### src/rtl/memory_row_copy_controller_pkg.sv
// Shared types and row geometry for the row copy controller.
package memory_row_copy_controller_pkg;

  localparam int unsigned ROW_WORDS  = 16;
  localparam int unsigned ROW_BITS   = 256;
  localparam int unsigned ROW_ADDR_W = 10;

  typedef enum logic [2:0] {
    StIdle  = 3'd0,
    StRead  = 3'd1,
    StWait  = 3'd2,
    StWrite = 3'd3,
    StDone  = 3'd4
  } state_e;

endpackage

### src/rtl/arbiter_starve_counter.sv
// Counts consecutive cycles the engine's row write was deferred by the CPU on port B.
module arbiter_starve_counter #(
  parameter int unsigned STARVE_LIMIT = 8
) (
  input  logic clock,
  input  logic reset,
  input  logic defer,
  input  logic clear,
  output logic limit_hit
);

  logic [7:0] cnt_q, cnt_d;

  assign limit_hit = (cnt_q == 8'(STARVE_LIMIT));

  always_comb begin
    cnt_d = cnt_q;
    if (clear) begin
      cnt_d = '0;
    end else if (defer && !limit_hit) begin
      cnt_d = cnt_q + 8'd1;
    end
  end

  always_ff @(posedge clock) begin
    if (reset) begin
      cnt_q <= '0;
    end else begin
      cnt_q <= cnt_d;
    end
  end

endmodule

### src/rtl/memory_row_copy_controller.sv
// Row copy engine sharing the banked memory with the CPU; CPU port B wins until starvation.
module memory_row_copy_controller
  import memory_row_copy_controller_pkg::*;
#(
  parameter int unsigned READ_LATENCY = 1,
  parameter int unsigned STARVE_LIMIT = 8
) (
  input  logic                  clock,
  input  logic                  reset,
  input  logic                  start,
  input  logic [ROW_ADDR_W-1:0] src_row,
  input  logic [ROW_ADDR_W-1:0] dst_row,
  input  logic [10:0]           row_count,
  output logic                  busy,
  output logic                  done,
  input  logic [13:0]           cpu_a_address,
  output logic                  cpu_a_stall,
  input  logic                  cpu_b_req,
  input  logic                  cpu_b_write,
  input  logic [13:0]           cpu_b_address,
  input  logic [15:0]           cpu_b_data,
  output logic                  cpu_b_grant,
  output logic [13:0]           mem_portA_address,
  output logic [13:0]           mem_portB_address,
  output logic                  mem_write_enable,
  output logic [15:0]           mem_data_in,
  output logic                  mem_row_write,
  output logic [ROW_BITS-1:0]   mem_row_data,
  input  logic [ROW_BITS-1:0]   mem_row_data_out
);

  localparam logic [2:0] WaitInit = 3'(READ_LATENCY - 1);

  state_e                state_q, state_d;
  logic [ROW_ADDR_W-1:0] src_q, src_d;
  logic [ROW_ADDR_W-1:0] dst_q, dst_d;
  logic [10:0]           remaining_q, remaining_d;
  logic [2:0]            wait_q, wait_d;
  logic [ROW_BITS-1:0]   row_buf_q, row_buf_d;
  logic                  engine_write;
  logic                  defer;
  logic                  limit_hit;

  arbiter_starve_counter #(
    .STARVE_LIMIT(STARVE_LIMIT)
  ) u_starve (
    .clock    (clock),
    .reset    (reset),
    .defer    (defer),
    .clear    (engine_write),
    .limit_hit(limit_hit)
  );

  always_comb begin
    state_d      = state_q;
    src_d        = src_q;
    dst_d        = dst_q;
    remaining_d  = remaining_q;
    wait_d       = wait_q;
    row_buf_d    = row_buf_q;
    engine_write = 1'b0;
    defer        = 1'b0;
    unique case (state_q)
      StIdle: begin
        if (start) begin
          src_d       = src_row;
          dst_d       = dst_row;
          remaining_d = row_count;
          state_d     = (row_count == 11'd0) ? StDone : StRead;
        end
      end
      StRead: begin
        wait_d  = WaitInit;
        state_d = StWait;
      end
      StWait: begin
        if (wait_q == 3'd0) begin
          row_buf_d = mem_row_data_out;
          state_d   = StWrite;
        end else begin
          wait_d = wait_q - 3'd1;
        end
      end
      StWrite: begin
        // CPU keeps port B unless it is idle or has starved the engine long enough.
        if (!cpu_b_req || limit_hit) begin
          engine_write = 1'b1;
          src_d        = src_q + 10'd1;
          dst_d        = dst_q + 10'd1;
          remaining_d  = remaining_q - 11'd1;
          state_d      = (remaining_q == 11'd1) ? StDone : StRead;
        end else begin
          defer = 1'b1;
        end
      end
      StDone: state_d = StIdle;
      default: state_d = StIdle;
    endcase
  end

  always_ff @(posedge clock) begin
    if (reset) begin
      state_q     <= StIdle;
      src_q       <= '0;
      dst_q       <= '0;
      remaining_q <= '0;
      wait_q      <= '0;
      row_buf_q   <= '0;
    end else begin
      state_q     <= state_d;
      src_q       <= src_d;
      dst_q       <= dst_d;
      remaining_q <= remaining_d;
      wait_q      <= wait_d;
      row_buf_q   <= row_buf_d;
    end
  end

  always_comb begin
    busy              = (state_q != StIdle);
    done              = (state_q == StDone);
    cpu_a_stall       = (state_q == StRead);
    mem_portA_address = cpu_a_stall ? {src_q, 4'b0000} : cpu_a_address;
    cpu_b_grant       = cpu_b_req & ~engine_write;
    mem_portB_address = engine_write ? {dst_q, 4'b0000} : cpu_b_address;
    mem_write_enable  = cpu_b_req & cpu_b_write & ~engine_write;
    mem_data_in       = cpu_b_data;
    mem_row_write     = engine_write;
    mem_row_data      = row_buf_q;
  end

endmodule

### config.mk
export PLATFORM = asap7
export DESIGN_NAME = memory_row_copy_controller
export DESIGN_NICKNAME = d
export VERILOG_FILES = /design/src/rtl/memory_row_copy_controller_pkg.sv /design/src/rtl/arbiter_starve_counter.sv /design/src/rtl/memory_row_copy_controller.sv
export SDC_FILE = /design/constraint.sdc
export NUM_CORES = 1
export LEC_CHECK = 0
export ABC_AREA = 1
export BUFFER_PORTS_ARGS = -buffer_cell BUFx3_ASAP7_75t_R
export CORE_MARGIN = 2
export CORE_UTILIZATION = 45
export CORNER = TC
export DETAILED_ROUTE_END_ITERATION = 10
export PLACE_DENSITY = 0.8
export SYNTH_ARGS = -nofsm -noshare
export SYNTH_HDL_FRONTEND = slang
export SYNTH_SLANG_ARGS = --single-unit
### constraint.sdc
# times in ps, capacitances in fF
create_clock -name clock -period 790 [get_ports clock]
set_input_delay 118.5 -clock clock [delete_from_list [all_inputs] [get_ports clock]]
set_output_delay 118.5 -clock clock [all_outputs]
set_load 1 [all_outputs]
==> reports/results.tsv, run 1 <==
metric	value	unit
status	completed	
cp_slowest_cell	NAND2x2	
regArea	87.77	um^2
fp-row-count	77	
die-width	24.97	um
cap_violations	0	
yosysTopAreaCell	DFFHQNx1	
dp_worst_setup_slack	288.9	ps
gp_congestion	0.5888	
leakagePower	267.7	nW
htreeDepth	2	
cts_resized	0	
via_per_inst	6.910	
insertion_delay	99	ps
grt_max_degree	205	
wl_m4	1141	um
stdcell_area	256.4	um^2
synthCells	1587	
hpwlAfterDp	4754	um
fill_cells	2172	
synth_area	197.9	um^2
root_buffer	BUFx4	
final_cells	2296	
grt-ovfl-total	0	
place_area	247.4	um^2
required	672	ps
yosysUniqueCellTypes	28	
rsz0062_at_grt	no	
drc_errors	0	
peakVddDrop	2.803	mV
period_share	75.77	%
crit_arrival	480	ps
cts.hold.buffers_added	0	
wirelength	6070	um
nets	2456	
clockBufferDepth	3	
yosysTopAreaCellShare	44.35	%
fin_setup_tns	0	ps
drive_above_1_share	59.38	%
clk_pin_slew	16	ps
setup_ws	191.4	ps
crit_type	flop to output port	
drt_iter0_drc	287	
place_inst	2234	
utilization	59.03	%
setup_viol	0	
crit_top_cell	NAND2x2	
grt_pass1_wl	8736	um
cts.sinks	301	
worst_slew_pin_slew	268.4	ps
io_pins	642	
multi_input_area	86.94	um^2
top_layer	M6	
start_kind	flop	
power	1.774	mW
wl_m3	2436	um
die_area	623.5	um^2
ys_seq_area_share	44.35	%
fin_skew	6.492	ps
ys_warn_count	1	
max_stage_delay	115	ps
port_buffers	609	
n_antenna_cell	0	
antenna_left	0	
hold_path_class	input pin to flop	
slew_headroom	16.11	%
worst-path-max-fanout	44	
cts_tree	done	
avgSynthCellArea	0.1247	um^2
area_growth	29.59	%
wl_per_cell	2.644	um
via_count	15870	
max_freq	1671	MHz
postCtsSetupRepairBufs	0	
power_density	6919	mW/mm^2
slew_violations	0	
hold_viol	0	
core	434.5	um^2
synth_fp_nets	1923	
drtPass1Iterations	3	
track_usage	11.18	%
synth_area_leaders	DFFHQNx1 (44%), OA21x2 (27%), INVx1 (6.9%)	
start_util	45.55	%
fin_crit	598.6	ps
ys_ff_latch	301	
end_kind	output port	
die_h	24.97	um
grt_pass1_vias	14690	
holdWs	41.62	ps
numCtsBuffers	37	
m2Wirelength	1902	um
crit_chain	INVx2, NAND2x2, NOR2x2, NAND2x2, NOR2x1, AO21x1, BUFx3	
## power breakdown
group          leakage [nW]  switching (mW)  internal (mW)  total (mW)
clock network          11.1           0.159          0.195       0.354
registers              67.3          0.0465          0.650       0.696
logic                   189           0.333          0.391       0.724
total                   268           0.539           1.24        1.77
## state kept, by name, summed over array words and instances (netlist names)
signal	count
mem_row_data	256
state_q	3
dst_q	10
src_q	10
wait_q	3
remaining_q	11
u_starve.cnt_q	8
## synth_stat cells
cell type and instances:
AND2x4 1, AND4x1 2, NOR2x1 61, NAND2x1 42, INVx2 4, AND3x1 10, OA211x2 1, OAI21x1 22
OA21x2 526, NOR2x2 2, AOI21x1 33, NOR3x1 5, AOI22x1 2, NAND2x2 5, AND2x2 41, XOR2x2 13
DFFHQNx1 301, OR2x2 1, BUFx2 113, BUFx3 7, BUFx12f 1, AOI211x1 12, NAND3x1 7, OAI22x1 1
INVx1 313, BUFx6f 1, OR3x1 3, AO21x1 57
## path summary, 6_finish.rpt
check                          to                   from  depth (start not counted)  slack [ps]
min reg2reg             wait_q[2]              wait_q[2]                          2          63
min             mem_row_data[156]  mem_row_data_out[156]                          2          42
max          mem_portB_address[8]             state_q[1]                          7         191
max reg2reg     mem_row_data[155]             state_q[1]                          8         247
## area by class of cell
class	count	area share, %
sequential	301	34.23
multi-input combinational	847	33.90
timing repair buffer	616	21.31
inverter	317	5.469
clock buffer	59	3.275
tap	154	1.751
clock inverter	2	0.06822
## metal layers
metal,GRT usage (%),vias to the layer above
M1,-,6107
M2,21.21,8074
M3,19.60,1245
M4,9.283,424
M5,5.607,16
M6,0.1465,0
M7,0,-
## cell families after synthesis
| logic type | synth area share [%] |
|---|---|
| AO/OA/AOI/OAI | 34.23 |
| buffers and inverters | 11.71 |
| flip-flops | 44.35 |
| AND/OR/NAND/NOR | 8.650 |
| XOR/XNOR | 1.054 |
## placed cells by master, fill, tap and decap left out, types with 5 or more instances in the layout
cell type / netlist / layout
AO21x1: 57 / 57
BUFx8: 0 / 34
BUFx3: 7 / 610
DFFHQNx1: 301 / 301
AND3x1: 10 / 10
AOI21x1: 33 / 33
NAND2x1: 42 / 42
NOR2x1: 61 / 61
BUFx4f: 0 / 8
OA21x2: 526 / 526
BUFx2: 113 / 11
INVx1: 313 / 312
BUFx4: 0 / 5
NAND2x2: 5 / 5
AND2x2: 41 / 41
AOI211x1: 12 / 12
NOR3x1: 5 / 5
OAI21x1: 22 / 22
NAND3x1: 7 / 7
XOR2x2: 13 / 13
## critical path, delay by kind of cell, from the launching register on
kind	cells	cell delay, ps
AND/OR/NAND/NOR	4	238
AO/OA/AOI/OAI	1	27
flip-flops	1	69
buffers and inverters	2	35
Power figures use the tool's default switching activity.
==> inputs of run 2 (changes only) <==
==> constraint.sdc (replaced) <==
# times in ps, capacitances in fF
create_clock -name clock -period 566 [get_ports clock]
set_input_delay 84.9 -clock clock [delete_from_list [all_inputs] [get_ports clock]]
set_output_delay 84.9 -clock clock [all_outputs]
set_load 1 [all_outputs]
==> run 2 against run 1 <==
The run now ends with slew limit unresolved. Design area is 2.3% higher. Clock skew fell by 0.33 ps. Cell count grew 3.5%. Global-route usage up 0.12 points. Critical path type unchanged. Critical endpoint is now mem_portB_address[12]. Largest power group unchanged.
==> reports/results.tsv, run 2 (synthesized netlist as in run 1, its figures left out) <==
metric	value	unit	change
wl_m3	2553	um	+4.8%
htreeDepth	2		unchanged
pwr-share-clk	20.7	%	+0.8 points
fin_skew	6.159	ps	-0.3331 ps
p_int	1.753	mW	+42%
worst-path-max-fanout	28		-36%
drive_above_1_share	60.85	%	+1.5 points
start_util	45.55	%	unchanged
cap_violations	0		unchanged
clk_pin_slew	16	ps	about the same
pwr-share-comb	40.7	%	about the same
final_cell_mix	BUFx3 (614), OA21x2 (526), INVx1 (312)		
grt_pass1_wl	8803	um	+0.77%
root_buffer	BUFx4		
crit_type	flop to output port		
area_growth	32.57	%	
max_freq	2068	MHz	
postCtsSetupRepairBufs	0		unchanged
wl_per_cell	2.608	um	-1.4%
end_kind	output port		
switchingPower	0.7639	mW	+42%
period_share	85.44	%	
port_buffers	609		unchanged
max_stage_delay	80	ps	-35 ps
hold_viol	0		unchanged
io_pins	642		unchanged
slew_violations	111		+111
cts_tree	done		
clockBufferDepth	3		unchanged
drtPass1Iterations	4		+1
via_count	16340		+3.0%
drt_iter0_drc	444		+55%
top_layer	M6		
via_per_inst	6.878		-0.47%
antenna_left	0		unchanged
grt_pass1_vias	14730		+0.28%
die-width	24.97	um	unchanged
grt-ovfl-total	0		unchanged
largest_reg_flops	256		unchanged
violations	slew limit		
hpwlAfterDp	4818	um	+1.3%
netSwitchingFraction	30.34	%	-0.033 points
wirelength	6196	um	+2.1%
crit_top_cell	NAND2x2		
wl_m4	1137	um	-0.35%
cp_slowest_cell	NAND2x2		
leakagePower	273.2	nW	+2.1%
holdWs	7.901	ps	-33.72 ps
die_h	24.97	um	unchanged
start_kind	flop		
fin_crit	483.6	ps	
nets	2531		+3.1%
slew_headroom	-25.15	%	-41 points
worst_slew_pin_slew	400.5	ps	+132.0 ps
n_antenna_cell	0		unchanged
m2Wirelength	1928	um	+1.4%
status	finished with violations		
fp-row-count	77		unchanged
die_area	623.5	um^2	unchanged
grt_max_degree	136		-34%
insertion_delay	97	ps	about the same
setup_viol	0		unchanged
numCtsBuffers	38		+2.7%
track_usage	11.30	%	+0.12 points
core	434.5	um^2	unchanged
fin_setup_tns	0	ps	unchanged
peakVddDrop	3.700	mV	+32%
required	481	ps	-190 ps
hold_path_class	input pin to flop		
rsz0062_at_grt	no		
gp_congestion	0.6012		+2.1%
p_seq_share	38.6	%	-0.6 points
crit_arrival	399	ps	-81 ps
final_common_cell	BUFx3		
cts.sinks	301		unchanged
crit_chain	INVx2, NAND2x2, NOR2x2, NAND2x2, NOR2x1, AO21x1, BUFx3		
power_density	9596	mW/mm^2	+39%
drc_errors	0		unchanged
-- run 2: cell types whose count changed in the layout (fill, tap and decap cells not counted), sizes merged --
cell,delta
BUF,+80
-- run 2: worst paths after layout --
path / slack [ps] / endpoint / cells after the start / startpoint
setup / recovery: 82 / mem_portB_address[12] / 7 / state_q[1]
hold / removal: 8 / mem_row_data[47] / 2 / mem_row_data_out[47]
setup reg to reg: 112 / mem_row_data[92] / 7 / state_q[1]
hold reg to reg: 63 / wait_q[2] / 2 / wait_q[2]
-- run 2: critical path, delay by kind of cell, from the launching register on --
kind                   cells  cell delay, ps
AOI/OAI and AO/OA          1              27
buffers and inverters      2              35
DFF                        1              68
and+or+nand+nor            4             165
-- run 2: stage by stage --
| stage | setup WS, ps | std cells | instance area [um^2] | util [%] | power (mW) |
|---|---|---|---|---|---|
| after floorplan | 221.9 | 1587 | 197.9 | - | 1.688 |
| after global placement | 190.8 | 2240 | 248.0 | 57.09 | 1.995 |
| after detailed placement | 185.0 | 2240 | 248.0 | 57.09 | 2.005 |
| after CTS | 77.33 | 2307 | 257.3 | 59.23 | 2.514 |
| after global routing | 57.95 | 2376 | 262.4 | 60.38 | 2.597 |
| final | 82.39 | 2376 | 262.4 | 60.38 | 2.518 |
-- run 2: final cells by class --
cell class / count / area (um^2)
clock buffer: 65 / 9.127
tap: 154 / 4.491
sequential: 301 / 87.77
clock inverter: 2 / 0.1750
timing repair buffer: 690 / 59.82
fill: 2157 / 172.1
multi-input combinational: 847 / 86.94
inverter: 317 / 14.03
-- run 2: timing repair --
item,4_1_cts,5_1_grt
hold endpoints to repair,0,69
hold buffers,0,69
gates resized for setup,0,0
-- run 2: power groups by stage --
stage | combinational [mW] | sequential (mW) | clock (mW)
after floorplan | 0.702 | 0.985 | 0
after global placement | 1.00 | 0.993 | 0
after detailed placement | 1.01 | 0.994 | 0
after CTS | 1.01 | 0.973 | 0.526
after global routing | 1.07 | 0.979 | 0.548
final | 1.02 | 0.972 | 0.522
-- run 2: per-layer routing --
metal	up-vias	track usage, %
M6	0	0.1465
M7	-	0
M2	8378	21.34
M4	438	9.077
M5	12	6.413
M3	1251	19.57
M1	6262	-
==> inputs of run 3 (changes only) <==
--- a/config.mk
+++ b/config.mk
@@ -5,13 +5,12 @@
 export SDC_FILE = /design/constraint.sdc
 export NUM_CORES = 1
 export LEC_CHECK = 0
-export ABC_AREA = 1
 export BUFFER_PORTS_ARGS = -buffer_cell BUFx3_ASAP7_75t_R
 export CORE_MARGIN = 2
 export CORE_UTILIZATION = 45
 export CORNER = TC
 export DETAILED_ROUTE_END_ITERATION = 10
-export PLACE_DENSITY = 0.8
+export PLACE_DENSITY = 0.81
 export SYNTH_ARGS = -nofsm -noshare
 export SYNTH_HDL_FRONTEND = slang
 export SYNTH_SLANG_ARGS = --single-unit
==> run 3 against run 2 <==
The run still ends with slew limit unresolved. Die area fell by 1.9%. Clock skew up 1.4 ps. Fmax shrank 6.2%. Via count grew 2.1%. Power is 26% lower. Cell count is 5.9% lower. Non-clock buffer count down 62. Worst setup slack worse by 32 ps. Synthesized cell count is 2.5% lower. Clock power up 7.9%. Sequential power shrank 19%. Combinational power is 49% lower.
==> reports/results.tsv, run 3 <==
metric	value	unit	change
slew_violations	80		-28%
cts_tree	done		
yosysMostFrequentCell	AO21x1		
antenna_left	0		unchanged
root_buffer	BUFx4		
final_cell_mix	BUFx3 (619), AO21x1 (307), DFFHQNx1 (301)		
ys_seq_area_share	45.37	%	+1.0 points
cts_resized	0		unchanged
setup_viol	0		unchanged
yosysTopAreaCell	DFFHQNx1		
r2r-start	state_q[1]		
via_per_inst	7.459		+8.5%
worst_slew_pin_slew	358.0	ps	-42.51 ps
hp-start	mem_row_data_out[118]		
grt-ovfl-total	0		unchanged
nets	2394		-5.4%
start_kind	flop		
avgSynthCellArea	0.1251	um^2	+0.30%
drt_iter0_drc	571		+29%
area_growth	30.15	%	
stdcell_area	251.8	um^2	-4.0%
via_count	16680		+2.1%
wl_per_cell	2.812	um	+7.8%
grt_max_degree	175		+29%
critPathLaunch	u_starve.cnt_q[1]		
peakVddDrop	3.273	mV	-12%
synthTopCellsByCount	AO21x1 (307), DFFHQNx1 (301), INVx1 (280)		
track_usage	11.70	%	+0.40 points
ys_ff_latch	301		unchanged
gp_congestion	0.5791		-3.7%
status	finished with violations		
drtPass1Iterations	4		unchanged
synthCells	1547		-2.5%
final_common_cell	BUFx3		
synth_area	193.5	um^2	-2.2%
fp-row-count	76		-1.3%
cts.sinks	301		unchanged
slew_headroom	-11.86	%	+13 points
largest_reg_flops	256		unchanged
min_to	mem_row_data[118]		
rr_worst_depth	7		unchanged
max_freq	1940	MHz	-6.2%
cts.hold.buffers_added	0		unchanged
async_flop_share	0	%	unchanged
power_density	7428	mW/mm^2	-23%
place_area	241.7	um^2	-2.6%
ys_warn_count	1		unchanged
postCtsSetupRepairBufs	0		unchanged
core	424.4	um^2	-2.3%
hold_path_class	input pin to flop		
hold_path_depth	2		unchanged
insertion_delay	99	ps	about the same
period_share	91.09	%	+5.6 points
required	481	ps	about the same
rsz0062_at_grt	no		
regToRegSetupSlack	117	ps	+5 ps
clk_pin_slew	16	ps	about the same
clockBufferDepth	3		unchanged
yosysTopAreaCellShare	45.37	%	+1.0 points
worstReg2RegEnd	state_q[2]		
leakagePower	268.4	nW	-1.8%
die_area	611.8	um^2	-1.9%
io_pins	642		unchanged
grt_pass1_vias	15060		+2.3%
start_util	45.59	%	about the same
grt_pass1_wl	9087	um	+3.2%
hpwlAfterDp	4759	um	-1.2%
synth_fp_nets	1883		-2.1%
hold_viol	0		unchanged
yosysUniqueCellTypes	31		+11%
violations	slew limit		
htreeDepth	2		unchanged
numCtsBuffers	38		unchanged
utilization	59.33	%	-1.1 points
drive_above_1_share	49.04	%	-12 points
fin_setup_tns	0	ps	unchanged
drc_errors	0		unchanged
worst-path-max-fanout	24		-14%
die-width	24.74	um	-0.94%
port_buffers	609		unchanged
synth_area_leaders	DFFHQNx1 (45%), OA211x2 (16%), AO21x1 (14%)		
fin_skew	7.565	ps	+1.405 ps
n_antenna_cell	0		unchanged
cap_violations	0		unchanged
crit_type	flop to output port		
wirelength	6288	um	+1.5%
synth_ff_type	DFFHQNx1		
end_kind	output port		
fin_crit	515.6	ps	+31.95 ps
die_h	24.74	um	-0.94%
crit_arrival	431	ps	+32 ps
run 3: cell count changes in the layout (fill, tap and decap cells not counted), sizes merged, moves of 13 or more:
cell   previous run  this run
AO32              0        19
NAND2            47        19
NOR2             63        34
BUF             755       693
INV             319       285
OA211             1       260
OA21            526        25
OR4               0        13
AOI21            33         9
AO21             57       307
run 3: layout make-up:
cell class / count / area, um^2
Multi-Input combinational cell: 805 / 81.39
Inverter: 284 / 12.52
Fill cell: 2086 / 172.6
Tap cell: 152 / 4.432
Clock inverter: 1 / 0.07290
Timing Repair Buffer: 628 / 55.58
Clock buffer: 65 / 10.05
Sequential cell: 301 / 87.77
run 3: where the power goes:
group | switching, mW | total [mW] | leakage (nW) | internal [mW]
combinational | 0.216 | 0.517 | 188 | 0.301
sequential | 0.0323 | 0.790 | 66.8 | 0.758
clock | 0.230 | 0.563 | 13.5 | 0.333
run 3: per-layer routing:
metal	vias up	GRT usage, %	routed length, um
M1	6311	-	-
M2	8500	22.18	1910
M3	1422	20.16	2552
M4	422	10.19	1255
M5	22	5.841	559
M6	2	0.1974	11
M7	-	0	0
run 3: logic make-up (layout without fill, tap and decap cells):
family / after synthesis / after routing / share of synthesized area, %
AOI/OAI and AO/OA: 648 / 648 / 34.43
xor gates and xnor gates: 3 / 3 / 0.2487
buffers and inverters: 441 / 978 / 12.57
DFF: 301 / 301 / 45.37
and+or+nand+nor: 154 / 154 / 7.385
run 3: metrics by stage:
| stage | hold slack, ps | power (mW) | std cells | setup slack (ps) |
|---|---|---|---|---|
| 6_report | 15.11 | 1.870 | 2236 | 50.43 |
| 5_1_grt | 3.914 | 1.919 | 2236 | 28.27 |
| 4_1_cts | 9.574 | 1.873 | 2236 | 46.07 |
| 3_5_place_dp | 67.74 | 1.325 | 2170 | 137.5 |
| 3_3_place_gp | 65.64 | 1.319 | 2170 | 141.6 |
| 2_1_floorplan | 64.29 | 1.145 | 1547 | 225.3 |
run 3: worst max-delay path by stage:
| stage | to | cells after the start |
|---|---|---|
| finish | mem_portB_address[11] | 6 |
| global route | mem_portB_address[11] | 6 |
| CTS | mem_portB_address[11] | 6 |
| detailed placement | dst_q[9] | 6 |
| global placement | dst_q[9] | 6 |
| floorplan | mem_portB_address[10] | 6 |
run 3: worst max-delay path: stages, from the launching register on:
cell	delay (ps)
DFFHQNx1	70
NAND2x1	14
OR5x1	59
AO21x1	91
AND2x2	51
AO21x1	24
BUFx3	19
